$ cat src/rtl/updown_seq_pkg.sv
`default_nettype none
// ============================================================================
//  Module      : updown_seq_pkg
//  Description : Shared command-opcode and FSM state encodings for the
//                up/down count sequencer and its step unit.
//  Revision    : 1.0 - initial release
// ============================================================================
package updown_seq_pkg;

    // Command opcodes carried on cmd_op
    localparam logic [1:0] OP_UP    = 2'b00;
    localparam logic [1:0] OP_DOWN  = 2'b01;
    localparam logic [1:0] OP_LOAD  = 2'b10;
    localparam logic [1:0] OP_SWEEP = 2'b11;

    // Sequencer FSM states
    localparam int         STATE_W  = 2;
    localparam logic [1:0] S_IDLE   = 2'd0;
    localparam logic [1:0] S_RUN    = 2'd1;
    localparam logic [1:0] S_SWEEP  = 2'd2;

endpackage : updown_seq_pkg
`default_nettype wire

$ cat src/rtl/updown_step_unit.sv
`default_nettype none
// ============================================================================
//  Module      : updown_step_unit
//  Description : Counter datapath. Holds the counter value and computes the
//                next position for a wrapping step or a bouncing (triangle)
//                step, reporting whether a wrapping step crosses the end of
//                range and whether a bouncing step reverses direction.
//  Revision    : 1.0 - initial release
// ============================================================================
module updown_step_unit
    import updown_seq_pkg::*;
#(
    parameter int WIDTH = 3
) (
    input  logic             clk,
    input  logic             rst,
    input  logic             en_i,
    input  logic             dir_i,
    input  logic             load_i,
    input  logic [WIDTH-1:0] load_val_i,
    input  logic             bounce_i,
    output logic [WIDTH-1:0] value_o,
    output logic             wrap_o,
    output logic             flip_o
);

    localparam logic [WIDTH-1:0] C_MAX  = {WIDTH{1'b1}};
    localparam logic [WIDTH-1:0] C_ZERO = '0;
    localparam logic [WIDTH-1:0] C_ONE  = WIDTH'(1);

    logic [WIDTH-1:0] value_q;
    logic [WIDTH-1:0] value_d;

    // Next position: bouncing steps reflect off the ends, wrapping steps roll over
    always_comb begin
        value_d = dir_i ? (value_q + C_ONE) : (value_q - C_ONE);
        wrap_o  = 1'b0;
        flip_o  = 1'b0;
        if (bounce_i) begin
            if (dir_i && (value_q == C_MAX)) begin
                value_d = C_MAX - C_ONE;
                flip_o  = 1'b1;
            end else if (!dir_i && (value_q == C_ZERO)) begin
                value_d = C_ONE;
                flip_o  = 1'b1;
            end
        end else begin
            wrap_o = dir_i ? (value_q == C_MAX) : (value_q == C_ZERO);
        end
    end

    // Counter register: load has priority over a step
    always_ff @(posedge clk) begin
        if (rst) begin
            value_q <= '0;
        end else if (load_i) begin
            value_q <= load_val_i;
        end else if (en_i) begin
            value_q <= value_d;
        end
    end

    assign value_o = value_q;

endmodule : updown_step_unit
`default_nettype wire

$ cat src/rtl/updown_count_sequencer.sv
`default_nettype none
// ============================================================================
//  Module      : updown_count_sequencer
//  Description : Command-driven sequencer for the up/down counter. Accepts
//                UP/DOWN/LOAD/SWEEP commands over valid/ready, steps the
//                counter once per non-halted clock, and reports direction,
//                busy, done and wrap.
//  Revision    : 1.0 - initial release
// ============================================================================
module updown_count_sequencer
    import updown_seq_pkg::*;
#(
    parameter int WIDTH  = 3,
    parameter int STEP_W = 4
) (
    input  logic              clk,
    input  logic              reset,
    input  logic              cmd_valid,
    output logic              cmd_ready,
    input  logic [1:0]        cmd_op,
    input  logic [STEP_W-1:0] cmd_arg,
    input  logic [WIDTH-1:0]  cmd_data,
    input  logic              halt,
    output logic [WIDTH-1:0]  out,
    output logic              up,
    output logic              busy,
    output logic              done,
    output logic              wrap
);

    logic [STATE_W-1:0] state_q, state_d;
    logic [STEP_W-1:0]  rem_q,   rem_d;
    logic               up_q,    up_d;
    logic               done_q,  done_d;
    logic               wrap_q,  wrap_d;

    logic               w_accept;
    logic               w_load;
    logic               w_step_en;
    logic               w_bounce;
    logic               w_wrap;
    logic               w_flip;

    // State register plus the registered status flags; reset aborts any operation
    always_ff @(posedge clk) begin
        if (reset) begin
            state_q <= S_IDLE;
            rem_q   <= '0;
            up_q    <= 1'b1;
            done_q  <= 1'b0;
            wrap_q  <= 1'b0;
        end else begin
            state_q <= state_d;
            rem_q   <= rem_d;
            up_q    <= up_d;
            done_q  <= done_d;
            wrap_q  <= wrap_d;
        end
    end

    // Next-state: command decode in IDLE, step bookkeeping in RUN/SWEEP
    always_comb begin
        state_d = state_q;
        rem_d   = rem_q;
        up_d    = up_q;
        done_d  = 1'b0;
        wrap_d  = 1'b0;
        case (state_q)
            S_IDLE: begin
                if (w_accept) begin
                    if (cmd_op == OP_LOAD) begin
                        done_d = 1'b1;
                    end else if (cmd_arg == '0) begin
                        // Zero-length step commands complete immediately
                        done_d = 1'b1;
                    end else begin
                        rem_d = cmd_arg;
                        if (cmd_op == OP_SWEEP) begin
                            up_d    = 1'b1;
                            state_d = S_SWEEP;
                        end else begin
                            up_d    = (cmd_op == OP_UP);
                            state_d = S_RUN;
                        end
                    end
                end
            end
            S_RUN, S_SWEEP: begin
                if (w_step_en) begin
                    rem_d = rem_q - STEP_W'(1);
                    if (state_q == S_RUN) begin
                        wrap_d = w_wrap;
                    end else if (w_flip) begin
                        up_d = ~up_q;
                    end
                    // Final step lands the FSM in IDLE so the next command can follow
                    if (rem_q == STEP_W'(1)) begin
                        state_d = S_IDLE;
                        done_d  = 1'b1;
                    end
                end
            end
            default: begin
                state_d = S_IDLE;
            end
        endcase
    end

    // Outputs and handshake decode derived from the current state
    always_comb begin
        cmd_ready = (state_q == S_IDLE) && !reset;
        busy      = (state_q == S_RUN) || (state_q == S_SWEEP);
        w_accept  = cmd_valid && cmd_ready;
        w_load    = w_accept && (cmd_op == OP_LOAD);
        w_step_en = busy && !halt;
        w_bounce  = (state_q == S_SWEEP);
    end

    updown_step_unit #(
        .WIDTH (WIDTH)
    ) u_step (
        .clk        (clk),
        .rst        (reset),
        .en_i       (w_step_en),
        .dir_i      (up_q),
        .load_i     (w_load),
        .load_val_i (cmd_data),
        .bounce_i   (w_bounce),
        .value_o    (out),
        .wrap_o     (w_wrap),
        .flip_o     (w_flip)
    );

    assign up   = up_q;
    assign done = done_q;
    assign wrap = wrap_q;

endmodule : updown_count_sequencer
`default_nettype wire

$ cat config.mk
export PLATFORM = asap7
export DESIGN_NAME = updown_count_sequencer
export DESIGN_NICKNAME = d
export VERILOG_FILES = /design/src/rtl/updown_seq_pkg.sv /design/src/rtl/updown_step_unit.sv /design/src/rtl/updown_count_sequencer.sv
export SDC_FILE = /design/constraint.sdc
export NUM_CORES = 1
export LEC_CHECK = 0
export ABC_AREA = 1
export BUFFER_PORTS_ARGS = -buffer_cell BUFx2_ASAP7_75t_R
export CAP_MARGIN = 10
export CORE_MARGIN = 1
export CORE_UTILIZATION = 59
export CORNER = BC
export CTS_CLUSTER_SIZE = 8
export DETAILED_ROUTE_END_ITERATION = 10
export MAX_ROUTING_LAYER = M5
export PLACE_DENSITY = 0.9
export SLEW_MARGIN = 20
export SYNTH_ARGS = -nofsm -noshare
export SYNTH_HDL_FRONTEND = slang
export SYNTH_SLANG_ARGS = --single-unit
$ cat constraint.sdc
# times in ps, capacitances in fF
create_clock -name clk -period 450 [get_ports clk]
set_input_delay 0 -clock clk [delete_from_list [all_inputs] [get_ports clk]]
set_output_delay 0 -clock clk [all_outputs]
set_load 5 [all_outputs]
* Word level (Yosys, flattened, before mapping)
Cells that the tools add are included.
** Storage, ports and cells
- Output and inout bits :: 8
- Input bits :: 13
- Bits in registers :: 12
- Logic and storage cells :: 83
** Cells by class
- Muxes and demuxes :: 36
- Equal/unequal tests :: 13
- $add $sub $neg :: 3
- Reductions and logical operators :: 21
- Bitwise operators :: 4
** Operators by type and width (count)
- two-way mux 3 bit :: 6
- two-way mux 1 bit :: 16
- two-way mux 4 bit :: 4
- two-way mux 2 bit :: 6
- inequality test 2 bit (second input constant) :: 5
- AND reduction 5 bit :: 2
- one-hot mux 4 bit (2 select lines) :: 1
- AND reduction 7 bit :: 1
- == test 2 bit (second input constant) :: 3
- logical AND 1 bit :: 6
- OR reduction 5 bit :: 1
- == test 4 x 1 -> 1 bit (second input constant) :: 1
- zero test 2 bit :: 2
- zero test 4 bit :: 1
- inequality test 2 x 1 -> 1 bit (second input constant) :: 2
- inverter 1 bit :: 4
- one-hot mux 1 bit (2 select lines) :: 2
- one-hot mux 2 bit (2 select lines) :: 1
- nonzero test 2 bit :: 2
- subtractor 4 x 1 -> 4 bit (second input constant) :: 1
- adder 3 x 1 -> 3 bit (second input constant) :: 1
- == test 3 bit (second input constant) :: 1
- zero test 1 bit :: 3
- zero test 3 bit :: 1
- other kinds (4) :: 4

* Longest topological paths before layout
Gate-level depths: netlist of run 1.
- Depth after elaboration :: 9
- Mapped depth :: 8
- Gate-level depth less buffers :: 8

* Hierarchy
From an unflattened synthesis of run 1, not the netlist that was laid out.
** Unflattened totals
- Cell total of the unflattened synthesis :: 144
- Area total of the unflattened synthesis :: 16.169 sq um
** By module, submodules not included
- updown_count_sequencer :: area each 11.445 sq um, instances 1, seq. area each 2.624 sq um, cells each 102
- updown_step_unit :: area each 4.724 sq um, instances 1, seq. area each 0.875 sq um, cells each 42

* Least setup slack after synthesis of run 1
OpenSTA, ideal clock, no wires.
- Path kind :: reg2reg
- From :: reg state_q[0]
- To :: reg up_q, in the netlist up
- Data arrival time :: 184.4 ps
- Slack :: 250.5 ps
- Clock period less this slack :: 199.5 ps
- Cell stages (with the launch flop) :: 9
- Cell sequence :: DFFHQNx1 > INVx1 > NAND2x1 > NAND2x2 > NAND2x2 > OAI21x1 > NAND2x2 > AOI21x1 > NAND2x2
** Between the ends
- Word-level cells in the longest chain between the ends :: 5
- Elaborated cells on any way between the ends :: 18
- Those cells by class :: eq/ne: 8; mux: 2; reduce/logical: 8
** Ends and longest elaborated chain
- start, declared :: RTL line updown_count_sequencer.sv:31 : logic [STATE_W-1:0] state_q, state_d;
- start signal, assigned :: RTL line updown_count_sequencer.sv:53 : state_q <= state_d;
- == test 2 x 1 -> 1 bit / == test 2 bit (equally long branches) :: RTL line updown_count_sequencer.sv:112 : busy = (state_q == S_RUN) || (state_q == S_SWEEP);
- logical OR 1 bit * :: RTL line updown_count_sequencer.sv:112
- via busy :: RTL line updown_count_sequencer.sv:26 : output logic busy,
- logical AND 1 bit * :: RTL line updown_count_sequencer.sv:115 : w_step_en = busy && !halt;
- inequality test 2 x 1 -> 1 bit (no source line) *
- AND reduction 7 bit (no source line) *
- end signal, assigned :: RTL line updown_count_sequencer.sv:55 : up_q <= up_d;
- end, declared :: RTL line updown_count_sequencer.sv:33 : logic up_q, up_d;
Mark *: on every way through the listed nets, which the timed path passes. The rest lies on a longest branch.
A chain may end at the register's enable or synchronous reset.

* Final worst setup path of run 1
- From :: reg state_q[1]
- To :: reg up_q, in the netlist up
** Between the ends
- Word-level cells in the longest chain between the ends :: 5
- Elaborated cells on any way between the ends :: 18
- Those cells by class :: eq/ne: 8; mux: 2; reduce/logical: 8
** Ends and longest elaborated chain (RTL line)
- == test 2 x 1 -> 1 bit, or another cell as far along :: updown_count_sequencer.sv:68, updown_count_sequencer.sv:91, updown_count_sequencer.sv:112
- logical OR 1 bit / logical AND 1 bit (equally long branches) :: updown_count_sequencer.sv:112, updown_count_sequencer.sv:111
- logical AND 1 bit, on equally long branches :: updown_count_sequencer.sv:115, updown_count_sequencer.sv:113
- inequality test 2 x 1 -> 1 bit (no source line) / inequality test 2 bit (equally long branches)
- AND reduction 7 bit (no source line)
Parallel ways exist; a longest one is shown, timed or not.

==> metrics.txt, run 1 <==
status=completed; r2r worst-path depth=8; All-Layer GR Usage=about a tenth; # rows=17; largest net degree at the start of global routing=11; Via density=5.65; number of H-tree branching levels=1; P&R area growth vs syn=22.6%; endpoint class of the critical path=register; M3 usage=16.0%; Worst-path clk slew=between 15 and 20 ps; wire length per cell=about 1.4 um; FF+latch count, synth=12; Final Max Tran Viols=0; Final Hold Vio Count=0; Die Area=46.5 um2; worst skew pair latency=30 ps; RSZ-0062 raised after global routing=no; Cell Pwr Density=6850 nW/um2; final setup fails=0; final core utilization=77.1%; Final nets=163; CP top delay family=simple AND/OR/NAND/NOR gates; vias in the first global route=1,013; Syn Inst Count=between 100 and 150; crit path DAT=225 ps; total number of vias=a little over 1,000; most frequent cells in the layout=BUFx2 (33), INVx1 (21), AOI21x1 (14), NAND2x1 (13), DFFHQNx1 (12); worst slew pin tran=80.8 ps; CTS tree=built; Post-CTS Setup Bufs=0; critical path depth in cells=8; Seq. cell area=approximately 3.5 um2; grt M4 use=3.05%; critical path buffer and inverter count=1; startpoint type of the worst setup path=register; Layout Skew=1.46 ps; post-DP HPWL=207 um; drt first pass iters=4; f_max=4930 MHz; post-synthesis sequential area ratio=between 20 and 30%; first-pass GRT wire length=421 um; area taken by multi-input logic gates=8.95 um2; clk sinks=12; Final Cycle Share=45.1%; max capacitance violation total=0; critical path's largest stage delay=47 ps; Chip Height=6.82 um; fillers=108; hold depth=3; CP Class=register to register; fraction of layout cells with a size suffix above 1=35.1%; 1st-iter DRT viols=9; Netlist cell types=21; syn_area_per_cell=0.116 um2; M4 wire len=about 23 um; worst path cell trace=INVx1, NAND2x2, NAND2x2, NAND2x2, OAI21x1, NAND2x2, AOI21x1, NAND2x2; Req. time, crit path=472 ps; # port buffers=20; I/O Pins=21; cell area after synthesis=about 14 um2; Core Region=roughly 22 um2; Antenna Cells=0; Placer Congestion=0.542; drc violations=0; gr ovfl total=0; Top Usage Layer GRT=M3; width of the die=6.82 um; most frequent cell on the critical path=NAND2x2; CP Max Fanout=10; Detail Route M3 WL=130 um; Setup TNS=0 ps; Initial Util=between 60% and 70%; Slew headroom=74.8%; Yosys warnings=1; Worst VDD drop=0.00201 V; minimum clock period=203 ps; Hold Path Class=input pin to register; Num CTS Buffers=3; commonest non-fill, non-tap cell in the layout=BUFx2; wl on M2=around 88 um; Routed WL=roughly 250 um; Leak=10.2 nW; syn_nets=131; Clock Root Buffer=BUFx2; cell at the slowest stage of the critical path=DFFHQNx1; GRT M2 Usage=15.0%; Max Root-Sink Buffers=2; Routed Antenna Nets=0; cts repair resizes=0
-- flip-flops by register name, indices dropped and copies added (netlist names) --
register	cells
u_step.value_o	3
wrap	1
done	1
rem_q	4
up	1
state_q	2
-- area by class of cell --
| cell class | count | share of cell area [%] |
|---|---|---|
| Timing Repair Buffer | 30 | 13.0 |
| Sequential cell | 12 | 20.8 |
| Multi-Input combinational cell | 81 | 53.2 |
| Clock buffer | 3 | 1.30 |
| Inverter | 22 | 5.81 |
| Tap cell | 34 | 5.89 |
-- synth_stat cells (all sizes together) --
library cell | count | area share [%]
AND2 | 4 | 2.6
AND3 | 3 | 1.9
AND4 | 4 | 3.0
AO21 | 4 | 2.6
AOI21 | 14 | 12
AOI211 | 2 | 2.6
AOI22 | 1 | 1.1
BUF | 3 | 2.1
DFFHQN | 12 | 26
INV | 22 | 7.1
NAND2 | 18 | 14
NAND3 | 2 | 2.3
NOR2 | 11 | 7.0
NOR3 | 1 | 1.2
OA21 | 4 | 3.0
OAI21 | 8 | 6.8
XNOR2 | 1 | 1.2
XOR2 | 4 | 4.7
-- worst paths after layout --
check,to,slack [ps],from
worst min-delay path,state_q[1],0.2,cmd_op[0]
worst max register to register,up,247,state_q[1]
worst max-delay path,up,247,state_q[1]
worst min register to register,rem_q[1],51,rem_q[1]
-- cells by family (layout without fill, tap and decap cells) --
| logic type | count (synthesis) | in the layout | synth area share [%] |
|---|---|---|---|
| AOI/OAI and AO/OA | 33 | 33 | 27.8 |
| xor gates and xnor gates | 5 | 5 | 5.84 |
| buffers and inverters | 25 | 55 | 9.25 |
| DFF | 12 | 12 | 25.5 |
| and+or+nand+nor | 43 | 43 | 31.6 |
-- report_power, final --
part	total, mW	internal, mW	switching [mW]
registers	0.0474	0.0443	0.00313
logic	0.0459	0.0194	0.0265
clock network	0.0219	0.00903	0.0129
-- per-layer routing --
metal	part of all wire, %	vias to the layer above
M1	-	439
M2	35	526
M3	51	51
M4	9.1	13
M5	4.0	0
M6	0	0
M7	0	-
-- worst min-delay path, stage by stage --
cell and delay (ps):
BUFx2 14, AND4x1 13, OA21x2 16
-- per-stage QoR --
| stage | hold WS (ps) | std cells | total power [mW] | setup slack, ps | area (um2) |
|---|---|---|---|---|---|
| 3_3_place_gp | 21.2 | 169 | 0.0923 | 252 | 15.9 |
| 2_1_floorplan | 9.27 | 118 | 0.0861 | 250 | 13.7 |
| 6_report | 0.211 | 182 | 0.115 | 247 | 16.8 |
| 3_5_place_dp | 22.6 | 169 | 0.0929 | 247 | 15.9 |
| 4_1_cts | 0.115 | 182 | 0.115 | 249 | 16.8 |
| 5_1_grt | 0.236 | 182 | 0.118 | 241 | 16.8 |
-- what timing repair did --
item | in CTS | in global routing
hold buffers | 10 | 0
endpoints found under the setup margin | 0 | 0
endpoints found under the hold margin | 12 | 0
(Power assumes the default switching activity.)
==> run 2: changes to the inputs <==
CORE_UTILIZATION = 55   (was 59)
PLACE_DENSITY = 0.86   (was 0.9)
clock period = 190 ps   (was 450 ps; I/O delays follow)
==> run 2 against run 1 <==
Against the previous run: maximum frequency grew 14%; wire length grew 10%; die area grew 5.1%; non-clock buffer count grew 11; final area grew 6.2%; critical path depth shrank 1; cell count grew 7.7%; sequential cell count is the same; sequential share of layout area shrank 1.2 points; setup slack lost 240 ps; critical path type unchanged; critical endpoint is now rem_q[1].
==> metrics.txt, run 2 (same netlist as run 1, synthesis figures left out) <==
drc violations=0; fraction of layout cells with a size suffix above 1=40.0%; # rows=18; Seq. cell area=approximately 3.5 um2; max reg flops=4; Core Region=24.1 um2; power share of the clock group=23.5%; Leak=11.1 nW; hold depth=4; # port buffers=20; I/O Pins=21; Placer Congestion=0.511; final setup fails=0; Reg power frac=between 30% and 40%; Hold Path Class=input pin to register; startpoint type of the worst setup path=register; switching power=0.108 mW; Final Hold Vio Count=0; CP Max Fanout=7; Cell Pwr Density=16,600 nW/um2; CP Class=register to register; CTS tree=built; Top reg by flops=rem_q; post-route cell area=17.9 um2; Worst-path clk slew=19 ps; largest net degree at the start of global routing=10; status=completed; RSZ-0062 raised after global routing=no; P&R area growth vs syn=30.3%; Slew headroom=between 80% and 90%; vias in the first global route=1,117; Internal Pwr Total=0.189 mW; wire length per cell=1.42 um; cts repair resizes=0; f_max=5620 MHz; Antenna Cells=0; R2R Setup Slk=12 ps; worst min-delay path startpoint=halt; Fin Hold WS=5.42 ps; total number of vias=1,101; width of the die=6.99 um; Layout Skew=1.75 ps; Num CTS Buffers=3; Gate power share=between 30% and 40%; commonest non-fill, non-tap cell in the layout=BUFx2; number of H-tree branching levels=1; post-DP HPWL=~220 um; Final nets=~170; endpoint class of the critical path=register; Post-CTS Setup Bufs=0; All-Layer GR Usage=9.96%; first-pass GRT wire length=485 um; Die Area=48.9 um2; clk sinks=12; Req. time, crit path=roughly 210 ps; 1st-iter DRT viols=5; Final Max Tran Viols=0; crit path DAT=roughly 200 ps; max capacitance violation total=0; worst skew pair latency=31 ps; Hold Buf Count CTS=16; post-route insts no fill=196; area taken by multi-input logic gates=8.95 um2; Clock Root Buffer=BUFx2; final core utilization=around 74%; Via density=5.62; reg-to-reg endpoint=rem_q[1]; RR Startpoint=state_q[0]; WHS Endpoint=wrap; r2r worst-path depth=7; Initial Util=56.8%; Routed WL=approximately 280 um; Post-DP Area=between 15 and 20 um2; minimum clock period=178 ps; Worst VDD drop=0.00758 V; drt first pass iters=2; Routed Antenna Nets=0; worst slew pin tran=58.6 ps; Chip Height=6.99 um; fillers=121; Switching Fraction=36.3%; Max Root-Sink Buffers=2; most frequent cells in the layout=BUFx2 (39), INVx1 (21), AOI21x1 (14), NAND2x1 (13), DFFHQNx1 (12); Final Cycle Share=93.6%; placed instance count=176; gr ovfl total=0
-- run 2: cell count changes in the layout (fill, tap and decap cells not counted) --
cell | before | now
BUFx2 | 33 | 39
BUFx3 | 0 | 5
BUFx4f | 0 | 1
-- run 2: layer usage --
metal / up-vias / wire, um / global-route usage (%)
M7: - / 0 / -
M1: 462 / - / -
M4: 15 / 17 / 2.19
M3: 54 / 148 / 16.4
M2: 570 / 100 / 15.7
M6: 0 / 0 / -
M5: 0 / 12 / 2.76
-- run 2: how the worst max path moves through the flow --
stage / start / depth (start not counted) / end / slack [ps]
floorplan: state_q[0] / 8 / up / -10
global placement: state_q[0] / 8 / rem_q[3] / 15
detailed placement: state_q[0] / 8 / rem_q[3] / 12
CTS: state_q[0] / 7 / rem_q[1] / 12
global route: state_q[0] / 7 / rem_q[1] / 5
finish: state_q[0] / 7 / rem_q[1] / 12
-- run 2: cell type report --
class / instances / share of cell area (%)
Inverter: 22 / 5.46
Multi-Input combinational cell: 81 / 50.1
Clock buffer: 4 / 1.88
Sequential cell: 12 / 19.6
Timing Repair Buffer: 41 / 17.1
Tap cell: 36 / 5.87
-- run 2: stage by stage --
step                power [mW]  setup TNS, ps  worst slack, ps
floorplan                0.204          -19.5            -9.54
global placement         0.222              0             14.5
detailed placement       0.224              0             12.5
CTS                      0.298              0             12.1
global route             0.305              0             5.46
finish                   0.297              0             12.2
-- run 2: critical path: stages, from the launching register on --
cell	delay (ps)
DFFHQNx1	50
NAND2x1	10
NOR2x1	17
NAND2x1	13
OAI21x1	32
BUFx3	25
OAI21x1	10
AOI21x1	9
-- run 2: power groups by stage --
stage / Sequential [mW] / Clock (mW) / Combinational, mW
2_1_floorplan: 0.112 / 0 / 0.0919
3_3_place_gp: 0.115 / 0 / 0.107
3_5_place_dp: 0.115 / 0 / 0.108
4_1_cts: 0.112 / 0.0707 / 0.116
5_1_grt: 0.112 / 0.0730 / 0.120
6_report: 0.112 / 0.0699 / 0.116
==> run 3: changes to the inputs <==
CELL_PAD_IN_SITES_DETAIL_PLACEMENT = 2   (was unset)
CELL_PAD_IN_SITES_GLOBAL_PLACEMENT = 2   (was unset)
CORE_ASPECT_RATIO = 0.5   (was unset)
CORE_UTILIZATION = 34   (was 55)
PLACE_DENSITY = 0.85   (was 0.86)
==> run 3 against run 2 <==
Against the previous run: critical path type unchanged; cell count is 1.0% lower; die area increased by 46%; critical endpoint unchanged; clock power decreased by 23%; hold slack got worse by 2.8 ps; wire length up 20%; count of clock-buffer cells in the layout shrank 1; first-iteration DRC count up 120%; largest power group unchanged.
==> metrics.txt, run 3 (same netlist as run 1, synthesis figures left out) <==
CP Class=register to register; Num CTS Buffers=3; first-pass GRT wire length=537 um; Layout Skew=0.665 ps; worst slew pin tran=47.1 ps; final setup fails=0; max capacitance violation total=0; Cell Pwr Density=between 15,000 and 20,000 nW/um2; Final Hold Vio Count=0; drc violations=0; wire length per cell=approximately 1.7 um; Leak=between 10 and 15 nW; # port buffers=20; Req. time, crit path=215 ps; Final Cycle Share=92.2%; RSZ-0062 raised after global routing=no; post-route insts no fill=194; Worst VDD drop=roughly 0.0032 V; RR Startpoint=state_q[0]; drt first pass iters=2; hold depth=3; Placer Congestion=0.563; gr ovfl total=0; fraction of layout cells with a size suffix above 1=40.7%; max reg flops=4; Die Area=about 71 um2; critical path buffer and inverter count=3; number of H-tree branching levels=1; endpoint class of the critical path=register; crit path DAT=200 ps; 1st-iter DRT viols=11; WHS Endpoint=state_q[1]; Final Max Tran Viols=0; worst path cell trace=INVx1, NAND2x1, NAND2x2, NAND2x2, OAI21x1, BUFx3, OAI21x1, AOI21x1, BUFx2; placed instance count=173; Routed Antenna Nets=0; f_max=between 5000 and 6000 MHz; vias in the first global route=approximately 1,200; largest net degree at the start of global routing=10; Max Root-Sink Buffers=2; Clock Root Buffer=BUFx2; width of the die=11.0 um; Core Region=38.5 um2; R2R Setup Slk=15 ps; total number of vias=1,135; All-Layer GR Usage=7.93%; commonest non-fill, non-tap cell in the layout=BUFx2; Chip Height=about 6.5 um; minimum clock period=175 ps; P&R area growth vs syn=31.0%; Setup TNS=0 ps; reg-to-reg endpoint=rem_q[1]; post-DP HPWL=256 um; cts repair resizes=0; Via density=5.85; worst skew pair latency=30 ps; CTS tree=built; most frequent cells in the layout=BUFx2 (38), INVx1 (21), AOI21x1 (14), NAND2x1 (13), DFFHQNx1 (12); critical path's largest stage delay=around 48 ps; I/O Pins=21; # rows=16; Slew headroom=85.3%; Final nets=177; status=completed; clk sinks=12; Hold Path Class=input pin to register; cell at the slowest stage of the critical path=DFFHQNx1; startpoint type of the worst setup path=register; Worst-path clk slew=16 ps; CP Max Fanout=5; Initial Util=35.6%; Antenna Cells=0; Top reg by flops=rem_q; Routed WL=approximately 330 um; r2r worst-path depth=9; CP top delay family=buffers and inverters; worst min-delay path startpoint=cmd_op[0]
-- run 3: changes by cell type in the layout (fill, tap and decap cells not counted) --
cell    change
BUFx2       -1
BUFx3       +3
BUFx4f      -1
BUFx6f      +1
-- run 3: worst max-delay path by stage --
stage	startpoint	to	slack, ps	cells past startpoint
after floorplan	state_q[0]	up	-10	8
after global placement	state_q[0]	rem_q[3]	14	8
after detailed placement	state_q[0]	rem_q[3]	10	8
after CTS	state_q[0]	rem_q[1]	4	9
after global routing	state_q[0]	rem_q[1]	8	9
final	state_q[0]	rem_q[1]	15	9
-- run 3: metrics by stage --
stage          hold WS (ps)  power [mW]  utilization (%)  setup slack (ps)  area (um2)
6_report               2.60       0.288             46.7              14.7        18.0
5_1_grt               0.977       0.299             46.7              7.63        18.0
4_1_cts               0.413       0.285             45.9              4.27        17.7
3_5_place_dp           27.3       0.227             42.5              9.65        16.3
3_3_place_gp           26.8       0.225             42.5              14.4        16.3
2_1_floorplan          9.27       0.204                -             -9.54        13.7
-- run 3: repair_timing --
action                                  in CTS  in global routing
setup buffers                                0                  3
endpoints found under the setup margin       0                  1
hold buffers                                15                  0
endpoints found under the hold margin       11                  0
-- run 3: area by class of cell --
class / count / area [um2]
clock buffers: 3 / 0.219
fillers: 276 / 20.5
inverters: 22 / 0.977
multi-input cells: 81 / 8.95
flip-flops and latches: 12 / 3.50
well taps: 32 / 0.933
repair buffers: 44 / 3.40
-- run 3: layer usage --
layer	up-vias	wire, um	track usage (%)
M7	-	0	-
M6	0	0	-
M5	0	12	2.03
M4	18	15	2.35
M3	41	167	12.6
M2	609	138	12.7
M1	467	-	-
-- run 3: where the power goes --
part | leakage [nW] | total, mW | internal, mW | switching (mW)
logic | 9.30 | 0.122 | 0.0552 | 0.0672
clock network | 0.130 | 0.0538 | 0.0214 | 0.0324
registers | 1.93 | 0.112 | 0.105 | 0.00743
total | 11.4 | 0.288 | 0.181 | 0.107
-- run 3: tightest hold or removal path, stage by stage --
cell and delay, ps:
BUFx2 14, AND4x1 13, OA21x2 17
